File: config.mk
export PLATFORM = ihp-sg13g2
export DESIGN_NAME = collision_event_sequencer_flat
export DESIGN_NICKNAME = d
export VERILOG_FILES = /design/src/rtl/collision_event_sequencer_if.sv /design/src/rtl/collision_event_sequencer.sv /design/src/flat_wrapper.sv
export SDC_FILE = /design/constraint.sdc
export NUM_CORES = 1
export LEC_CHECK = 0
export BUFFER_PORTS_ARGS = -buffer_cell sg13g2_buf_2
export CELL_PAD_IN_SITES_DETAIL_PLACEMENT = 1
export CELL_PAD_IN_SITES_GLOBAL_PLACEMENT = 2
export CORE_UTILIZATION = 42
export CTS_CLUSTER_DIAMETER = 120
export DETAILED_ROUTE_END_ITERATION = 8
export PLACE_DENSITY_LB_ADDON = 0.1
export SETUP_SLACK_MARGIN = 0.2
export SLEW_MARGIN = 10
export SYNTH_ARGS = -nofsm -noshare
export SYNTH_HDL_FRONTEND = slang
export SYNTH_SLANG_ARGS = --single-unit
export TNS_END_PERCENT = 50
File: constraint.sdc
create_clock -name clk -period 3.4 [get_ports clk]
set_clock_uncertainty 0.2 [all_clocks]
set_input_delay 0.17 -clock clk [delete_from_list [all_inputs] [get_ports clk]]
set_output_delay 0.17 -clock clk [all_outputs]
set_load 0.02 [all_outputs]
File: src/rtl/collision_event_sequencer_if.sv
// Bundle between the pixel priority mixer / frame timing and the game-event sequencer.
// The master side produces frame pulses, restart and the collision flags, and the
// slave side (the sequencer) returns the game-state outputs.
interface collision_event_sequencer_if;
  logic       start_of_frame;
  logic       restart;
  logic       collision_building_1;
  logic       collision_building_2;
  logic [2:0] collision_lightning;
  logic       collision_bird;
  logic       destructed_building_1;
  logic       destructed_building_2;
  logic [2:0] lightning_rearm;
  logic [1:0] lives;
  logic [7:0] score;
  logic       invulnerable;
  logic       game_over;

  modport master (
    output start_of_frame, restart,
    output collision_building_1, collision_building_2, collision_lightning, collision_bird,
    input  destructed_building_1, destructed_building_2, lightning_rearm,
    input  lives, score, invulnerable, game_over
  );

  modport slave (
    input  start_of_frame, restart,
    input  collision_building_1, collision_building_2, collision_lightning, collision_bird,
    output destructed_building_1, destructed_building_2, lightning_rearm,
    output lives, score, invulnerable, game_over
  );
endinterface

File: src/rtl/collision_event_sequencer.sv
// Frame-rate game-event controller. Collision flags from the mixer are OR-accumulated
// across a frame; at each frame boundary the accumulated snapshot drives building
// destruction, lightning re-arm pulses, lives/invulnerability, score and game over.
module collision_event_sequencer #(
  parameter int LIVES_INIT      = 3,
  parameter int DESTRUCT_FRAMES = 30,
  parameter int INVULN_FRAMES   = 60
) (
  input  logic                          clk,
  input  logic                          resetN,
  collision_event_sequencer_if.slave    bus
);

  typedef enum logic [1:0] {PLAY, COOLDOWN, GAME_OVER} state_t;

  localparam logic [1:0] LIVES_LOAD = 2'(LIVES_INIT);
  localparam logic [7:0] DCNT_LOAD  = 8'(DESTRUCT_FRAMES);
  localparam logic [7:0] ICNT_LOAD  = 8'(INVULN_FRAMES);

  // Flag vector layout: {building_1, building_2, lightning[2:0], bird}
  logic [5:0]      cur;
  logic [5:0]      snap;
  logic            any_lightning;

  state_t          state_q, state_d;
  logic [5:0]      lat_q, lat_d;
  logic [1:0]      dest_q, dest_d;     // bit 0 = building 1, bit 1 = building 2
  logic [1:0][7:0] dcnt_q, dcnt_d;
  logic [7:0]      icnt_q, icnt_d;
  logic [2:0]      rearm_q, rearm_d;
  logic [1:0]      lives_q, lives_d;
  logic [7:0]      score_q, score_d;
  logic [1:0]      new_cnt;

  // Score increment that sticks at the 8-bit ceiling instead of wrapping.
  function automatic logic [7:0] sat_add(input logic [7:0] a, input logic [1:0] b);
    logic [8:0] s;
    s = {1'b0, a} + {7'b0, b};
    return s[8] ? 8'hFF : s[7:0];
  endfunction

  assign cur = {bus.collision_building_1, bus.collision_building_2,
                bus.collision_lightning, bus.collision_bird};
  // A flag seen in the boundary cycle itself still belongs to the closing frame.
  assign snap          = lat_q | cur;
  assign any_lightning = |snap[3:1];

  // Frame latch, per-frame game actions and the PLAY/COOLDOWN/GAME_OVER transitions.
  always_comb begin
    state_d = state_q;
    lat_d   = lat_q | cur;
    dest_d  = dest_q;
    dcnt_d  = dcnt_q;
    icnt_d  = icnt_q;
    rearm_d = 3'b000;
    lives_d = lives_q;
    score_d = score_q;
    new_cnt = 2'd0;

    unique case (state_q)
      GAME_OVER: begin
        // Restart outranks a coincident frame boundary; that frame's snapshot is dropped.
        if (bus.restart) begin
          state_d = PLAY;
          lat_d   = '0;
          dest_d  = '0;
          dcnt_d  = '0;
          icnt_d  = '0;
          lives_d = LIVES_LOAD;
          score_d = 8'd0;
        end else if (bus.start_of_frame) begin
          lat_d = '0;
        end
      end
      default: begin
        if (bus.start_of_frame) begin
          lat_d   = '0;
          rearm_d = snap[3:1];
          for (int n = 0; n < 2; n++) begin
            if (dest_q[n]) begin
              // Re-hits during the destruction period neither restart nor score.
              dcnt_d[n] = dcnt_q[n] - 8'd1;
              if (dcnt_q[n] == 8'd1) dest_d[n] = 1'b0;
            end else if (snap[5-n] && any_lightning) begin
              dest_d[n] = 1'b1;
              dcnt_d[n] = DCNT_LOAD;
              new_cnt   = new_cnt + 2'd1;
            end
          end
          score_d = sat_add(score_q, new_cnt);

          if (state_q == COOLDOWN) begin
            icnt_d = icnt_q - 8'd1;
            if (icnt_q == 8'd1) state_d = PLAY;
          end else if (snap[0]) begin
            if (lives_q == 2'd1) begin
              lives_d = 2'd0;
              state_d = GAME_OVER;
            end else begin
              lives_d = lives_q - 2'd1;
              icnt_d  = ICNT_LOAD;
              state_d = COOLDOWN;
            end
          end
        end
      end
    endcase
  end

  // State and counter registers; reset discards any frame or countdown in progress.
  always_ff @(posedge clk or negedge resetN) begin
    if (!resetN) begin
      state_q <= PLAY;
      lat_q   <= '0;
      dest_q  <= '0;
      dcnt_q  <= '0;
      icnt_q  <= '0;
      rearm_q <= '0;
      lives_q <= LIVES_LOAD;
      score_q <= '0;
    end else begin
      state_q <= state_d;
      lat_q   <= lat_d;
      dest_q  <= dest_d;
      dcnt_q  <= dcnt_d;
      icnt_q  <= icnt_d;
      rearm_q <= rearm_d;
      lives_q <= lives_d;
      score_q <= score_d;
    end
  end

  assign bus.destructed_building_1 = dest_q[0];
  assign bus.destructed_building_2 = dest_q[1];
  assign bus.lightning_rearm       = rearm_q;
  assign bus.lives                 = lives_q;
  assign bus.score                 = score_q;
  assign bus.invulnerable          = (state_q == COOLDOWN);
  assign bus.game_over             = (state_q == GAME_OVER);

endmodule

File: src/flat_wrapper.sv
// flat-port wrapper written by rule: the top's interface ports become plain ports
module collision_event_sequencer_flat 
#(
  parameter int LIVES_INIT      = 3,
  parameter int DESTRUCT_FRAMES = 30,
  parameter int INVULN_FRAMES   = 60
)
  (clk, resetN, bus_start_of_frame, bus_restart, bus_collision_building_1, bus_collision_building_2, bus_collision_lightning, bus_collision_bird, bus_destructed_building_1, bus_destructed_building_2, bus_lightning_rearm, bus_lives, bus_score, bus_invulnerable, bus_game_over);
  collision_event_sequencer_if bus_i ();
  input  logic clk;
  input  logic resetN;
  input wire logic [$bits(bus_i.start_of_frame)-1:0] bus_start_of_frame;
  input wire logic [$bits(bus_i.restart)-1:0] bus_restart;
  input wire logic [$bits(bus_i.collision_building_1)-1:0] bus_collision_building_1;
  input wire logic [$bits(bus_i.collision_building_2)-1:0] bus_collision_building_2;
  input wire logic [$bits(bus_i.collision_lightning)-1:0] bus_collision_lightning;
  input wire logic [$bits(bus_i.collision_bird)-1:0] bus_collision_bird;
  output wire logic [$bits(bus_i.destructed_building_1)-1:0] bus_destructed_building_1;
  output wire logic [$bits(bus_i.destructed_building_2)-1:0] bus_destructed_building_2;
  output wire logic [$bits(bus_i.lightning_rearm)-1:0] bus_lightning_rearm;
  output wire logic [$bits(bus_i.lives)-1:0] bus_lives;
  output wire logic [$bits(bus_i.score)-1:0] bus_score;
  output wire logic [$bits(bus_i.invulnerable)-1:0] bus_invulnerable;
  output wire logic [$bits(bus_i.game_over)-1:0] bus_game_over;
  assign bus_i.start_of_frame = bus_start_of_frame;
  assign bus_i.restart = bus_restart;
  assign bus_i.collision_building_1 = bus_collision_building_1;
  assign bus_i.collision_building_2 = bus_collision_building_2;
  assign bus_i.collision_lightning = bus_collision_lightning;
  assign bus_i.collision_bird = bus_collision_bird;
  assign bus_destructed_building_1 = bus_i.destructed_building_1;
  assign bus_destructed_building_2 = bus_i.destructed_building_2;
  assign bus_lightning_rearm = bus_i.lightning_rearm;
  assign bus_lives = bus_i.lives;
  assign bus_score = bus_i.score;
  assign bus_invulnerable = bus_i.invulnerable;
  assign bus_game_over = bus_i.game_over;
  collision_event_sequencer #(.LIVES_INIT(LIVES_INIT), .DESTRUCT_FRAMES(DESTRUCT_FRAMES), .INVULN_FRAMES(INVULN_FRAMES)) u_core (.clk(clk), .resetN(resetN), .bus(bus_i));
endmodule
== Yosys cells after proc, flatten, opt, wreduce, memory -nomap -nowiden ==
Cells that the tools add are included.

* Register bits: 47
* Bits of input ports: 10
* Output and inout port bits: 17
* Logic and storage cells: 90

* Add/sub/neg operators: 6
* Equality and inequality tests: 10
* Mux-type cells: 50
* Bitwise logic cells: 1
* Reductions and logical operators: 14

{| class="wikitable"
|+ Operators with widths
! kind !! number
|-
| 8-bit two-way mux || 13
|-
| 16-bit two-way mux || 3
|-
| 2-bit two-way mux || 22
|-
| 8-bit by 1-bit equality test with 1-bit output (second input constant) || 3
|-
| 8-bit by 1-bit subtractor with 8-bit output (second input constant) || 3
|-
| 6-bit two-way mux || 3
|-
| 4-bit AND reduction || 3
|-
| 8-bit by 2-bit adder with 9-bit output || 1
|-
| 3-bit nonzero test || 3
|-
| 1-bit two-way mux || 7
|-
| 3-bit two-way mux || 2
|-
| 6-bit bitwise OR || 1
|-
| 3-bit AND reduction || 2
|-
| 2-bit by 1-bit equality test with 1-bit output (second input constant) || 2
|-
| 2-bit nonzero test || 2
|-
| 3-bit by 1-bit inequality test with 1-bit output (second input constant) || 1
|-
| 3-bit inequality test (second input constant) || 1
|-
| 3-bit OR reduction || 1
|-
| 2-bit by 1-bit adder with 2-bit output (second input constant) || 1
|-
| 2-bit equality test (second input constant) || 1
|-
| 1-bit logical AND || 2
|-
| 2-bit by 1-bit inequality test with 1-bit output (second input constant) || 1
|-
| 2-bit inequality test (second input constant) || 1
|-
| 2-bit AND reduction || 1
|-
| 2-bit by 1-bit subtractor with 2-bit output (second input constant) || 1
|}

== Depth between registers and ports, before layout ==
Gate-level depths: netlist of the first run.

* Word-level depth: 16
* Depth in mapped cells: 8
* Mapped depth without buffers: 7

== Worst setup path before layout of the first run ==
OpenSTA, ideal clock, no wires.

* Path kind: register to register
* From: reg u_core.state_q[0]
* To: reg u_core.score_q[5] (netlist: u_core.bus.score[5])
* Setup time: 0.138 ns
* Arrival time: 1.028 ns
* Data required time: 3.062 ns
* Setup slack: 2.034 ns
* Stages on the path, launching flop included: 8
* Buffers on the path: 2
* Clock period less this slack: 1.366 ns
* Cells stage by stage: dfrbpq_1 nand2b_2 buf_8 nand4_1 a221oi_1 buf_4 nand3_1 a221oi_1

* Cells in the longest elaborated chain, start to end: 3
* Elaborated cells on any way between the ends: 5
* Classes of those cells: eq/ne: 2; mux: 1; reduce/logical: 2

{| class="wikitable"
|+ Ends and longest elaborated chain
! item !! line !! text
|-
| start: declaration || collision_event_sequencer.sv:25 || <nowiki>state_t state_q, state_d;</nowiki>
|-
| start signal: assignment || collision_event_sequencer.sv:122 || <nowiki>state_q <= state_d;</nowiki>
|-
| 2-bit equality test * || collision_event_sequencer.sv:60 || <nowiki>unique case (state_q)</nowiki>
|-
| 2-bit inequality test (no line) or 2-bit nonzero test (tied branches) || - ||
|-
| 2-bit AND reduction (no line) || - ||
|-
| end signal: assignment || collision_event_sequencer.sv:129 || <nowiki>score_q <= score_d;</nowiki>
|-
| end: declaration || collision_event_sequencer.sv:32 || <nowiki>logic [7:0] score_q, score_d;</nowiki>
|}

Every way passes the cells marked *; elsewhere a longest branch is shown, timed or not.
A chain may end at the register's enable or synchronous reset.

== Final worst setup path of the first run ==
* From: in bus_collision_lightning[0]
* To: reg u_core.dcnt_q[4] (netlist bit)

* Cells in the longest elaborated chain, start to end: 5

{| class="wikitable"
|+ Ends and longest elaborated chain
! item !! line !! text
|-
| start: declaration || flat_wrapper.sv:16 || <nowiki>input wire logic [$bits(bus_i.collision_lightning)-1:0] bus_collision_lightning;</nowiki>
|-
| 6-bit bitwise OR || collision_event_sequencer.sv:45 || <nowiki>assign snap = lat_q | cur;</nowiki>
|-
| 3-bit OR reduction || collision_event_sequencer.sv:46 || <nowiki>assign any_lightning = |snap[3:1];</nowiki>
|-
| 1-bit logical AND || collision_event_sequencer.sv:84 || <nowiki>end else if (snap[5-n] && any_lightning) begin</nowiki>
|-
| 3-bit nonzero test (no line) || - ||
|-
| 3-bit AND reduction (no line) || - ||
|-
| end signal: assignment || collision_event_sequencer.sv:125 || <nowiki>dcnt_q <= dcnt_d;</nowiki>
|-
| end: declaration || collision_event_sequencer.sv:28 || <nowiki>logic [1:0][7:0] dcnt_q, dcnt_d;</nowiki>
|}

No other way between the ends.

==> impl_metrics.json, run 1 <==
{
  "outcome": "completed",
  "dr_wl_metal3_mm": 4.22,
  "initial_utilization_pct": 43.4,
  "drtIter0Drc": 119,
  "routed_via_density": 6.52,
  "rows": 27,
  "syn_to_final_growth_pct": 11.4,
  "placed_area_sq_um": 4890,
  "synth.most_common_cell": "dfrbpq_1",
  "dp.cells": 330,
  "synth_seq_cells": 47,
  "stdcell_area_sq_um": 5140,
  "slew_viol_final": 0,
  "crit_chain": "dlygate4sd3_1, buf_2, nor4_2, a21oi_1, o21ai_1, buf_1, mux2_1, a21o_1",
  "ys_types": 34,
  "dp_hpwl_mm": 7.04,
  "drcViolationCount": 0,
  "sequentialPowerShare_pct": 56.9,
  "min_path_type": "in2reg",
  "synth_area_leaders": "dfrbpq_1, o21ai_1, nand3_1",
  "vdd_ir_drop_max_mv": 2.58,
  "wl_per_cell_um": 27.1,
  "criticalPathCategory": "in2reg",
  "dieArea_sq_um": 19500,
  "synth_ff_type": "dfrbpq_1",
  "layout-drive-gt1-share_pct": 11.8,
  "yosysTopAreaCell": "dfrbpq_1",
  "num-nets-final": 358,
  "io_pins": 27,
  "crit_fanout": 8,
  "p_switching_mw": 0.607,
  "dr_total_vias": 2262,
  "die_w_um": 140,
  "hold_viol_final": 0,
  "postCtsSetupBuffers": 0,
  "core-area_sq_um": 10600,
  "comb_power_share_pct": 31.7,
  "drv_fanout": 0,
  "synth_top_area_share_pct": 49.9,
  "ctsRootBufferMaster": "buf_4",
  "overflow": 0,
  "power_mw": 1.94,
  "cap_violations": 0,
  "clk_pin_slew_worst_paths_ns": 0.04,
  "yosys-top-cells-count": "dfrbpq_1, o21ai_1, nor2_1, nand2_1, inv_1",
  "ff_latch_area_sq_um": 2300,
  "metal2Wirelength_mm": 5.06,
  "power_density_nw_per_um2": 377,
  "post-route-min-period_ns": 1.80,
  "grt_setup_unrepaired": "false",
  "relSlewSlack_pct": 85.9,
  "yosys_warnings": 1,
  "cp.required_ns": 3.32,
  "multi_input_area_sq_um": 2060,
  "tightest_slew_ns": 0.354,
  "wl_metal4_um": 133,
  "setup_viol": 0,
  "post-route-util_pct": 48.4,
  "grt_pass1_wl_mm": 15.7,
  "grt.total_usage_pct": 7.07,
  "fillers": 748,
  "syn_inst": 293,
  "fp.dieH_um": 140,
  "cts-buffers-inserted": 9,
  "hold_buffers": 7,
  "p_int_mw": 1.33,
  "setup-tns-final_ns": 0,
  "end_kind": "flip-flop",
  "top_layer_used": "Metal4",
  "cts_max_level": 3,
  "final_antenna_net_count": 0,
  "grt_pass1_vias": 2461,
  "first_pass_iters": 4,
  "clock.fmax_mhz": 556,
  "switching_share_pct": 31.3,
  "synth_area_sq_um": 4610,
  "cp_top_family": "buffers and inverters",
  "n_tap_cell": 0,
  "cp_slowest_cell": "dlygate4sd3_1",
  "p_clk_share_pct": 11.4,
  "grt_max_degree": 9,
  "finalCritPeriodShare_pct": 52.9,
  "path_buf_inv": 3,
  "yosysSeqAreaShare_pct": 49.9,
  "routed_wl_mm": 9.41,
  "cts.sinks": 47,
  "arrival_ns": 1.72,
  "place.gp.congestion": 0.471,
  "start_kind": "input port",
  "stdcell_count": 347,
  "synth_nets": 303,
  "syn_area_per_cell_sq_um": 15.7,
  "cts_tree": "built",
  "cpPeakStageDelay_ns": 0.36,
  "portBuffers": 26,
  "clk_latency_ns": 0.24,
  "diodes": 0,
  "p_leak_nw": 333,
  "antenna_found_initial": 0,
  "post_cts_resized": 0,
  "cts_max_path_buffers": 2
}
## cell usage in the layout (no fill, tap or decap), types with 4 or more instances in the layout
master         count
a221oi_1          10
o21ai_1           29
nand2b_1           6
a21o_1             8
nor4_1             5
buf_1             21
nor2b_1            6
nand2_1           24
a21oi_1           19
dfrbpq_1          47
nor3_1            11
inv_1             24
dlygate4sd3_1      7
or2_1              4
a22oi_1            7
mux2_1             4
buf_2             26
nand3b_1           5
nand4_1            5
nand3_1           21
buf_4              9
and2_1             8
nor2_1            26
## power groups by stage
| stage | sequential (mW) | combinational (mW) | clock (mW) |
|---|---|---|---|
| after floorplan | 1.10 | 0.425 | 0 |
| after global placement | 1.11 | 0.599 | 0 |
| after detailed placement | 1.12 | 0.613 | 0 |
| after CTS | 1.11 | 0.622 | 0.230 |
| after global routing | 1.13 | 0.692 | 0.251 |
| final | 1.10 | 0.615 | 0.221 |
## worst paths after layout
check                           cells after the start                        from  slack, ns                            end
worst min register to register                      1           u_core.dcnt_q[14]       0.11              u_core.dcnt_q[14]
worst max-delay path                                8  bus_collision_lightning[0]       1.60               u_core.dcnt_q[4]
worst min-delay path                                3  bus_collision_lightning[2]       0.02  u_core.bus.lightning_rearm[2]
worst max register to register                      8           u_core.state_q[1]       1.70            u_core.bus.lives[1]
max in group asynchronous                           5                      resetN       2.05              u_core.dcnt_q[11]
min in group asynchronous                           2                      resetN       0.26               u_core.dcnt_q[6]
## tightest hold or removal path, cell delays in order
cell	delay [ns]
buf_2	0.05
nor2_1	0.10
nor2_1	0.07
## stage by stage
step	hold slack [ns]	worst slack (ns)
3_3_place_gp	0.0905	1.76
4_1_cts	0.0202	1.60
6_report	0.0231	1.60
5_1_grt	0.0173	1.48
3_5_place_dp	0.0958	1.70
2_1_floorplan	0.0670	2.03
## per-layer routing
| metal | vias up | GRT usage [%] |
|---|---|---|
| Metal3 | 24 | 11.1 |
| Metal2 | 1056 | 18.1 |
| Metal4 | 0 | 0 |
| Metal5 | - | 0 |
| Metal1 | 1182 | - |
## logic make-up (layout without fill, tap and decap cells)
logic type | after synthesis | after routing | synth area share [%]
buffers and inverters | 35 | 89 | 5.43
AO/OA/AOI/OAI | 74 | 74 | 16.7
flip-flops | 47 | 47 | 49.9
multiplexers | 4 | 4 | 1.57
XOR/XNOR | 2 | 2 | 0.629
AND/OR/NAND/NOR | 131 | 131 | 25.7
## flip-flops by register name, summed over array words and instances, names as in the netlist
name / cells
u_core.bus.lives: 2
u_core.state_q: 2
u_core.lat_q: 6
u_core.dest_q: 2
u_core.icnt_q: 8
u_core.bus.lightning_rearm: 3
u_core.dcnt_q: 16
u_core.bus.score: 8
## layout make-up
class,count,area share (%)
Sequential cell,47,44.8
Multi-Input combinational cell,211,40.1
Timing Repair Buffer,54,9.77
Inverter,25,2.72
Clock buffer,9,2.54
Clock inverter,1,0.106
No activity file was read; power rests on OpenSTA's default activity.
==> run 2, diff against run 1 <==
- ABC_AREA: default -> 1
- CORE_UTILIZATION: 42 -> 37
- clock period: 3.4 -> 1.85 ns (I/O delays scaled with it)
==> run 2 against run 1 <==
Final cell count increased by 7.5%. Wire length down 10%. Die area grew 6.2%. Worst setup slack worse by 1.4 ns. Hold slack improved by 0.046 ns. Non-clock buffer count is 7 higher. Sequential share of layout area decreased by 0.14 points. Critical path type is now reg2reg. Highest routed layer unchanged.
==> impl_metrics.json, run 2 <==
{
  "layout_commonest_cell": "dfrbpq_1",
  "placed_area_sq_um": 4750,
  "power_density_nw_per_um2": 727,
  "yosysSeqAreaShare_pct": 52.3,
  "cts.sinks": 47,
  "syn_inst": 305,
  "ys_types": 24,
  "drtIter0Drc": 130,
  "crit_top_cell": "nand3_1",
  "grt_pass1_vias": 2297,
  "dieArea_sq_um": 20800,
  "synth_seq_cells": 47,
  "outcome": "completed",
  "p_leak_nw": 384,
  "place.gp.congestion": 0.476,
  "endpoint": "u_core.bus.score[4]",
  "portBuffers": 26,
  "yosysTopAreaCell": "dfrbpq_1",
  "initial_utilization_pct": 38.3,
  "synth_area_leaders": "dfrbpq_1, nand2_1, nor2_1",
  "cp.required_ns": 1.76,
  "p_clk_share_pct": 10.6,
  "sequentialPowerShare_pct": 55.1,
  "finalCritPeriodShare_pct": 86.9,
  "wl_per_cell_um": 22.7,
  "stdcell_area_sq_um": 5160,
  "most-common-layout-cells": "dfrbpq_1, inv_1, nor2_1",
  "p_switching_mw": 1.20,
  "post-route-util_pct": 45.0,
  "comb_power_share_pct": 34.3,
  "synth_nets": 315,
  "cpPeakStageDelay_ns": 0.19,
  "cts-buffers-inserted": 9,
  "synth_area_sq_um": 4400,
  "r2r-start": "u_core.lat_q[2]",
  "min_path_type": "in2reg",
  "drv_fanout": 0,
  "setup_viol": 0,
  "switching_share_pct": 31.8,
  "first_pass_iters": 4,
  "routed_via_density": 5.67,
  "cap_violations": 0,
  "cts_max_path_buffers": 2,
  "io_pins": 27,
  "tightest_slew_ns": 0.245,
  "crit_chain": "nor2_2, nand3_1, nand3_1, nor2_2, a21oi_2, nor3_2, nand3_1, nor2b_2, nand3_1, buf_4, nand2_1, nand2_1, nand2_1",
  "routed_wl_mm": 8.45,
  "fp.dieH_um": 144,
  "hold_slack_ns": 0.0693,
  "yosys_warnings": 1,
  "synth.most_common_cell": "nand2_1",
  "slew_viol_final": 0,
  "final_antenna_net_count": 0,
  "rows": 28,
  "syn_area_per_cell_sq_um": 14.4,
  "diodes": 0,
  "die_w_um": 144,
  "dp_hpwl_mm": 6.21,
  "end_kind": "flip-flop",
  "grt_max_degree": 9,
  "criticalPathCategory": "reg2reg",
  "regMostFlops": "u_core.dcnt_q",
  "overflow": 0,
  "r2r_end": "u_core.bus.score[4]",
  "grt.total_usage_pct": 5.61,
  "synth_top_area_share_pct": 52.3,
  "relSlewSlack_pct": 90.2,
  "antenna_found_initial": 0,
  "setup-tns-final_ns": 0,
  "r2r_cells": 13,
  "power_mw": 3.75,
  "num-nets-final": 384,
  "ctsRootBufferMaster": "buf_4",
  "hold_viol_final": 0,
  "grt_pass1_wl_mm": 13.5,
  "clk_pin_slew_worst_paths_ns": 0.05,
  "vdd_ir_drop_max_mv": 6.45,
  "n_tap_cell": 0,
  "yosys-top-cells-count": "nand2_1, dfrbpq_1, inv_1, nor2_1, o21ai_1",
  "crit_start": "u_core.lat_q[2]",
  "synth_ff_type": "dfrbpq_1",
  "largest_reg_flops": 16,
  "syn_to_final_growth_pct": 17.3,
  "p_int_mw": 2.56,
  "layout-drive-gt1-share_pct": 18.5,
  "crit_fanout": 6,
  "cts_tree": "built",
  "arrival_ns": 1.52,
  "clock.fmax_mhz": 622,
  "cts_max_level": 3,
  "cp_slowest_cell": "dfrbpq_1",
  "core-area_sq_um": 11500,
  "post-route-min-period_ns": 1.61,
  "grt_setup_unrepaired": "true",
  "r2r_setup_slack_ns": 0.24,
  "clk_latency_ns": 0.22,
  "dr_total_vias": 2114,
  "drcViolationCount": 0,
  "start_kind": "flip-flop"
}
## run 2: repair_timing
item,CTS,global route
setup buffers,1,6
endpoints found under the setup margin,6,26
hold endpoints to repair,15,0
hold buffers,9,0
pin swaps,0,8
resized for setup,0,20
## run 2: logic make-up after synthesis
kind of cell    Yosys count  synth area share, %
compound gates           53                 11.4
simple gates            150                 27.9
buf+inv                  48                 6.10
xor+xnor                  7                 2.31
flops                    47                 52.3
## run 2: worst min path at each step
stage	from	endpoint	slack (ns)	cells after the start
after floorplan	resetN	u_core.bus.lightning_rearm[0]	-0.01	0
after global placement	bus_start_of_frame	u_core.dcnt_q[13]	0.07	3
after detailed placement	bus_start_of_frame	u_core.dcnt_q[13]	0.08	3
after CTS	bus_collision_building_2	u_core.dest_q[1]	0.06	6
after global routing	bus_collision_building_2	u_core.dest_q[1]	0.10	6
final	bus_collision_building_2	u_core.dest_q[1]	0.07	6
## run 2: layout make-up
class	count	area (sq um)
Fill cell	819	6320
Sequential cell	47	2300
Multi-Input combinational cell	210	1890
Timing Repair Buffer	61	586
Inverter	45	250
Clock buffer	9	131
Clock inverter	1	5.44
## run 2: stage by stage
step                      worst slack, ns  std cells
final                               0.242        373
after global routing               0.0940        373
after CTS                           0.222        367
after detailed placement            0.160        347
after global placement              0.196        347
after floorplan                     0.239        305
## run 2: worst max-delay path: cells and delay by family (launching register included)
family                 cells  cell delay, ns
AO/OA/AOI/OAI              1            0.06
AND/OR/NAND/NOR           11            0.93
buffers and inverters      1            0.11
flip-flops                 1            0.19
## run 2: power groups by stage
stage	clock network (mW)	logic [mW]	registers, mW
final	0.399	1.29	2.07
after global routing	0.446	1.48	2.11
after CTS	0.415	1.25	2.07
after detailed placement	0	1.22	2.09
after global placement	0	1.21	2.08
after floorplan	0	0.825	2.08
## run 2: metal layers
layer / up-vias / part of all wire [%] / GRT usage [%] / routed length [um]
Metal1: 1159 / - / - / -
Metal2: 934 / 54 / 13.8 / 4560
Metal3: 21 / 45 / 9.20 / 3810
Metal4: 0 / 0.93 / 0 / 79
Metal5: - / 0 / 0 / 0
==> run 3, diff against run 2 <==
- CAP_MARGIN: default -> 20
- MAX_ROUTING_LAYER: default -> Metal4
==> run 3 against run 2 <==
First-iteration DRC count decreased by 2.3%. Maximum frequency about the same. Final cell count did not move. Design area unchanged. Utilization is the same. Power about the same. Wire length increased by 0.19%. Register-to-register slack about the same. Die area unchanged. Sequential cell count did not move. Largest power group unchanged.
==> impl_metrics.json, run 3 (same netlist as run 2, synthesis figures left out) <==
{
  "cts_tree": "built",
  "grt_setup_unrepaired": "true",
  "drtIter0Drc": 127,
  "r2r_end": "u_core.bus.score[4]",
  "power_density_nw_per_um2": 727,
  "grt.total_usage_pct": 7.82,
  "rows": 28,
  "overflow": 0,
  "grt_pass1_wl_mm": 13.6,
  "stdcell_count": 373,
  "p_leak_nw": 384,
  "cp.required_ns": 1.76,
  "clock.fmax_mhz": 622,
  "io_pins": 27,
  "setup-tns-final_ns": 0,
  "place.gp.congestion": 0.585,
  "dp_hpwl_mm": 6.21,
  "dp.cells": 347,
  "ctsRootBufferMaster": "buf_4",
  "multi_input_area_sq_um": 1890,
  "num-nets-final": 384,
  "criticalPathCategory": "reg2reg",
  "start_kind": "flip-flop",
  "cts_max_level": 3,
  "hold_viol_final": 0,
  "layout_commonest_cell": "dfrbpq_1",
  "regMostFlops": "u_core.dcnt_q",
  "fp.dieH_um": 144,
  "worst_slack_ns": 0.242,
  "metal2Wirelength_mm": 4.59,
  "ff_latch_area_sq_um": 2300,
  "r2r_cells": 13,
  "cap_violations": 0,
  "wl_metal4_um": 59,
  "syn_to_final_growth_pct": 17.3,
  "switching_share_pct": 31.8,
  "cts-buffers-inserted": 9,
  "clk_pin_slew_worst_paths_ns": 0.05,
  "p_int_mw": 2.56,
  "p_clk_share_pct": 10.6,
  "vdd_ir_drop_max_mv": 6.45,
  "p_switching_mw": 1.19,
  "cts_max_path_buffers": 2,
  "core-area_sq_um": 11500,
  "r2r_setup_slack_ns": 0.24,
  "min_path_type": "in2reg",
  "grt_max_degree": 9,
  "outcome": "completed",
  "most-common-layout-cells": "dfrbpq_1, inv_1, nor2_1",
  "power_mw": 3.75,
  "dr_wl_metal3_mm": 3.82,
  "crit_start": "u_core.lat_q[2]",
  "arrival_ns": 1.52,
  "fillers": 819,
  "wl_per_cell_um": 22.7,
  "routed_via_density": 5.66,
  "post-route-min-period_ns": 1.61,
  "r2r-start": "u_core.lat_q[2]",
  "relSlewSlack_pct": 90.2,
  "largest_reg_flops": 16,
  "portBuffers": 26,
  "setup_viol": 0,
  "end_kind": "flip-flop",
  "initial_utilization_pct": 38.3,
  "grt_pass1_vias": 2305,
  "clk_latency_ns": 0.22,
  "die_w_um": 144,
  "final_antenna_net_count": 0,
  "diodes": 0,
  "first_pass_iters": 4,
  "dieArea_sq_um": 20800,
  "tightest_slew_ns": 0.245,
  "comb_power_share_pct": 34.2,
  "finalCritPeriodShare_pct": 86.9,
  "endpoint": "u_core.bus.score[4]",
  "drv_fanout": 0,
  "layout-drive-gt1-share_pct": 18.5,
  "n_tap_cell": 0,
  "crit_fanout": 6,
  "sequentialPowerShare_pct": 55.1,
  "cts.sinks": 47,
  "routed_wl_mm": 8.47,
  "slew_viol_final": 0,
  "antenna_found_initial": 0,
  "pre_cts_ws_ns": 0.160,
  "drcViolationCount": 0,
  "dr_total_vias": 2113
}
## run 3: cell counts in the layout (fill, tap and decap cells not counted)
Identical to the previous run, type by type.
## run 3: routing by layer
layer,track usage (%),part of all wire (%)
Metal2,13.8,54
Metal3,9.20,45
Metal4,0,0.70
Metal5,-,0
## run 3: how the worst min path moves through the flow
stage	from	to	slack, ns	cells past startpoint
finish	bus_collision_building_2	u_core.dest_q[1]	0.07	6
global route	bus_collision_building_2	u_core.dest_q[1]	0.10	6
CTS	bus_collision_building_2	u_core.dest_q[1]	0.06	6
detailed placement	bus_start_of_frame	u_core.dcnt_q[13]	0.08	3
global placement	bus_start_of_frame	u_core.dcnt_q[13]	0.07	3
floorplan	resetN	u_core.bus.lightning_rearm[0]	-0.01	0
## run 3: power by group through the flow
stage               Clock (mW)  Sequential (mW)  Combinational (mW)
floorplan                    0             2.08               0.825
global placement             0             2.08                1.21
detailed placement           0             2.09                1.22
CTS                      0.415             2.07                1.25
global route             0.446             2.11                1.48
finish                   0.398             2.07                1.29
## run 3: final cells by class
class                      instances  share of cell area [%]
timing repair buffer              61                    11.4
inverter                          45                    4.85
sequential                        47                    44.6
multi-input combinational        210                    36.5
clock buffer                       9                    2.53
clock inverter                     1                   0.105
## run 3: through the flow
stage / utilization [%] / hold WS (ns) / area (sq um)
floorplan: - / -0.0105 / 4400
CTS: 44.0 / 0.0604 / 5050
global placement: 41.4 / 0.0725 / 4750
detailed placement: 41.4 / 0.0782 / 4750
global route: 45.0 / 0.104 / 5160
finish: 45.0 / 0.0693 / 5160
## run 3: repair_timing
item                                   4_1_cts  5_1_grt
pin swaps                                    0        8
endpoints found under the hold margin       15        0
setup endpoints to repair                    6       26
gates resized for setup                      0       20
setup buffers                                1        6
hold buffers                                 9        0
## run 3: critical path: stages (launching register included)
cell and delay, ns:
dfrbpq_1 0.19, nor2_2 0.04, nand3_1 0.07, nand3_1 0.15, nor2_2 0.10, a21oi_2 0.06
nor3_2 0.11, nand3_1 0.15, nor2b_2 0.09, nand3_1 0.09, buf_4 0.11, nand2_1 0.04
nand2_1 0.05, nand2_1 0.04
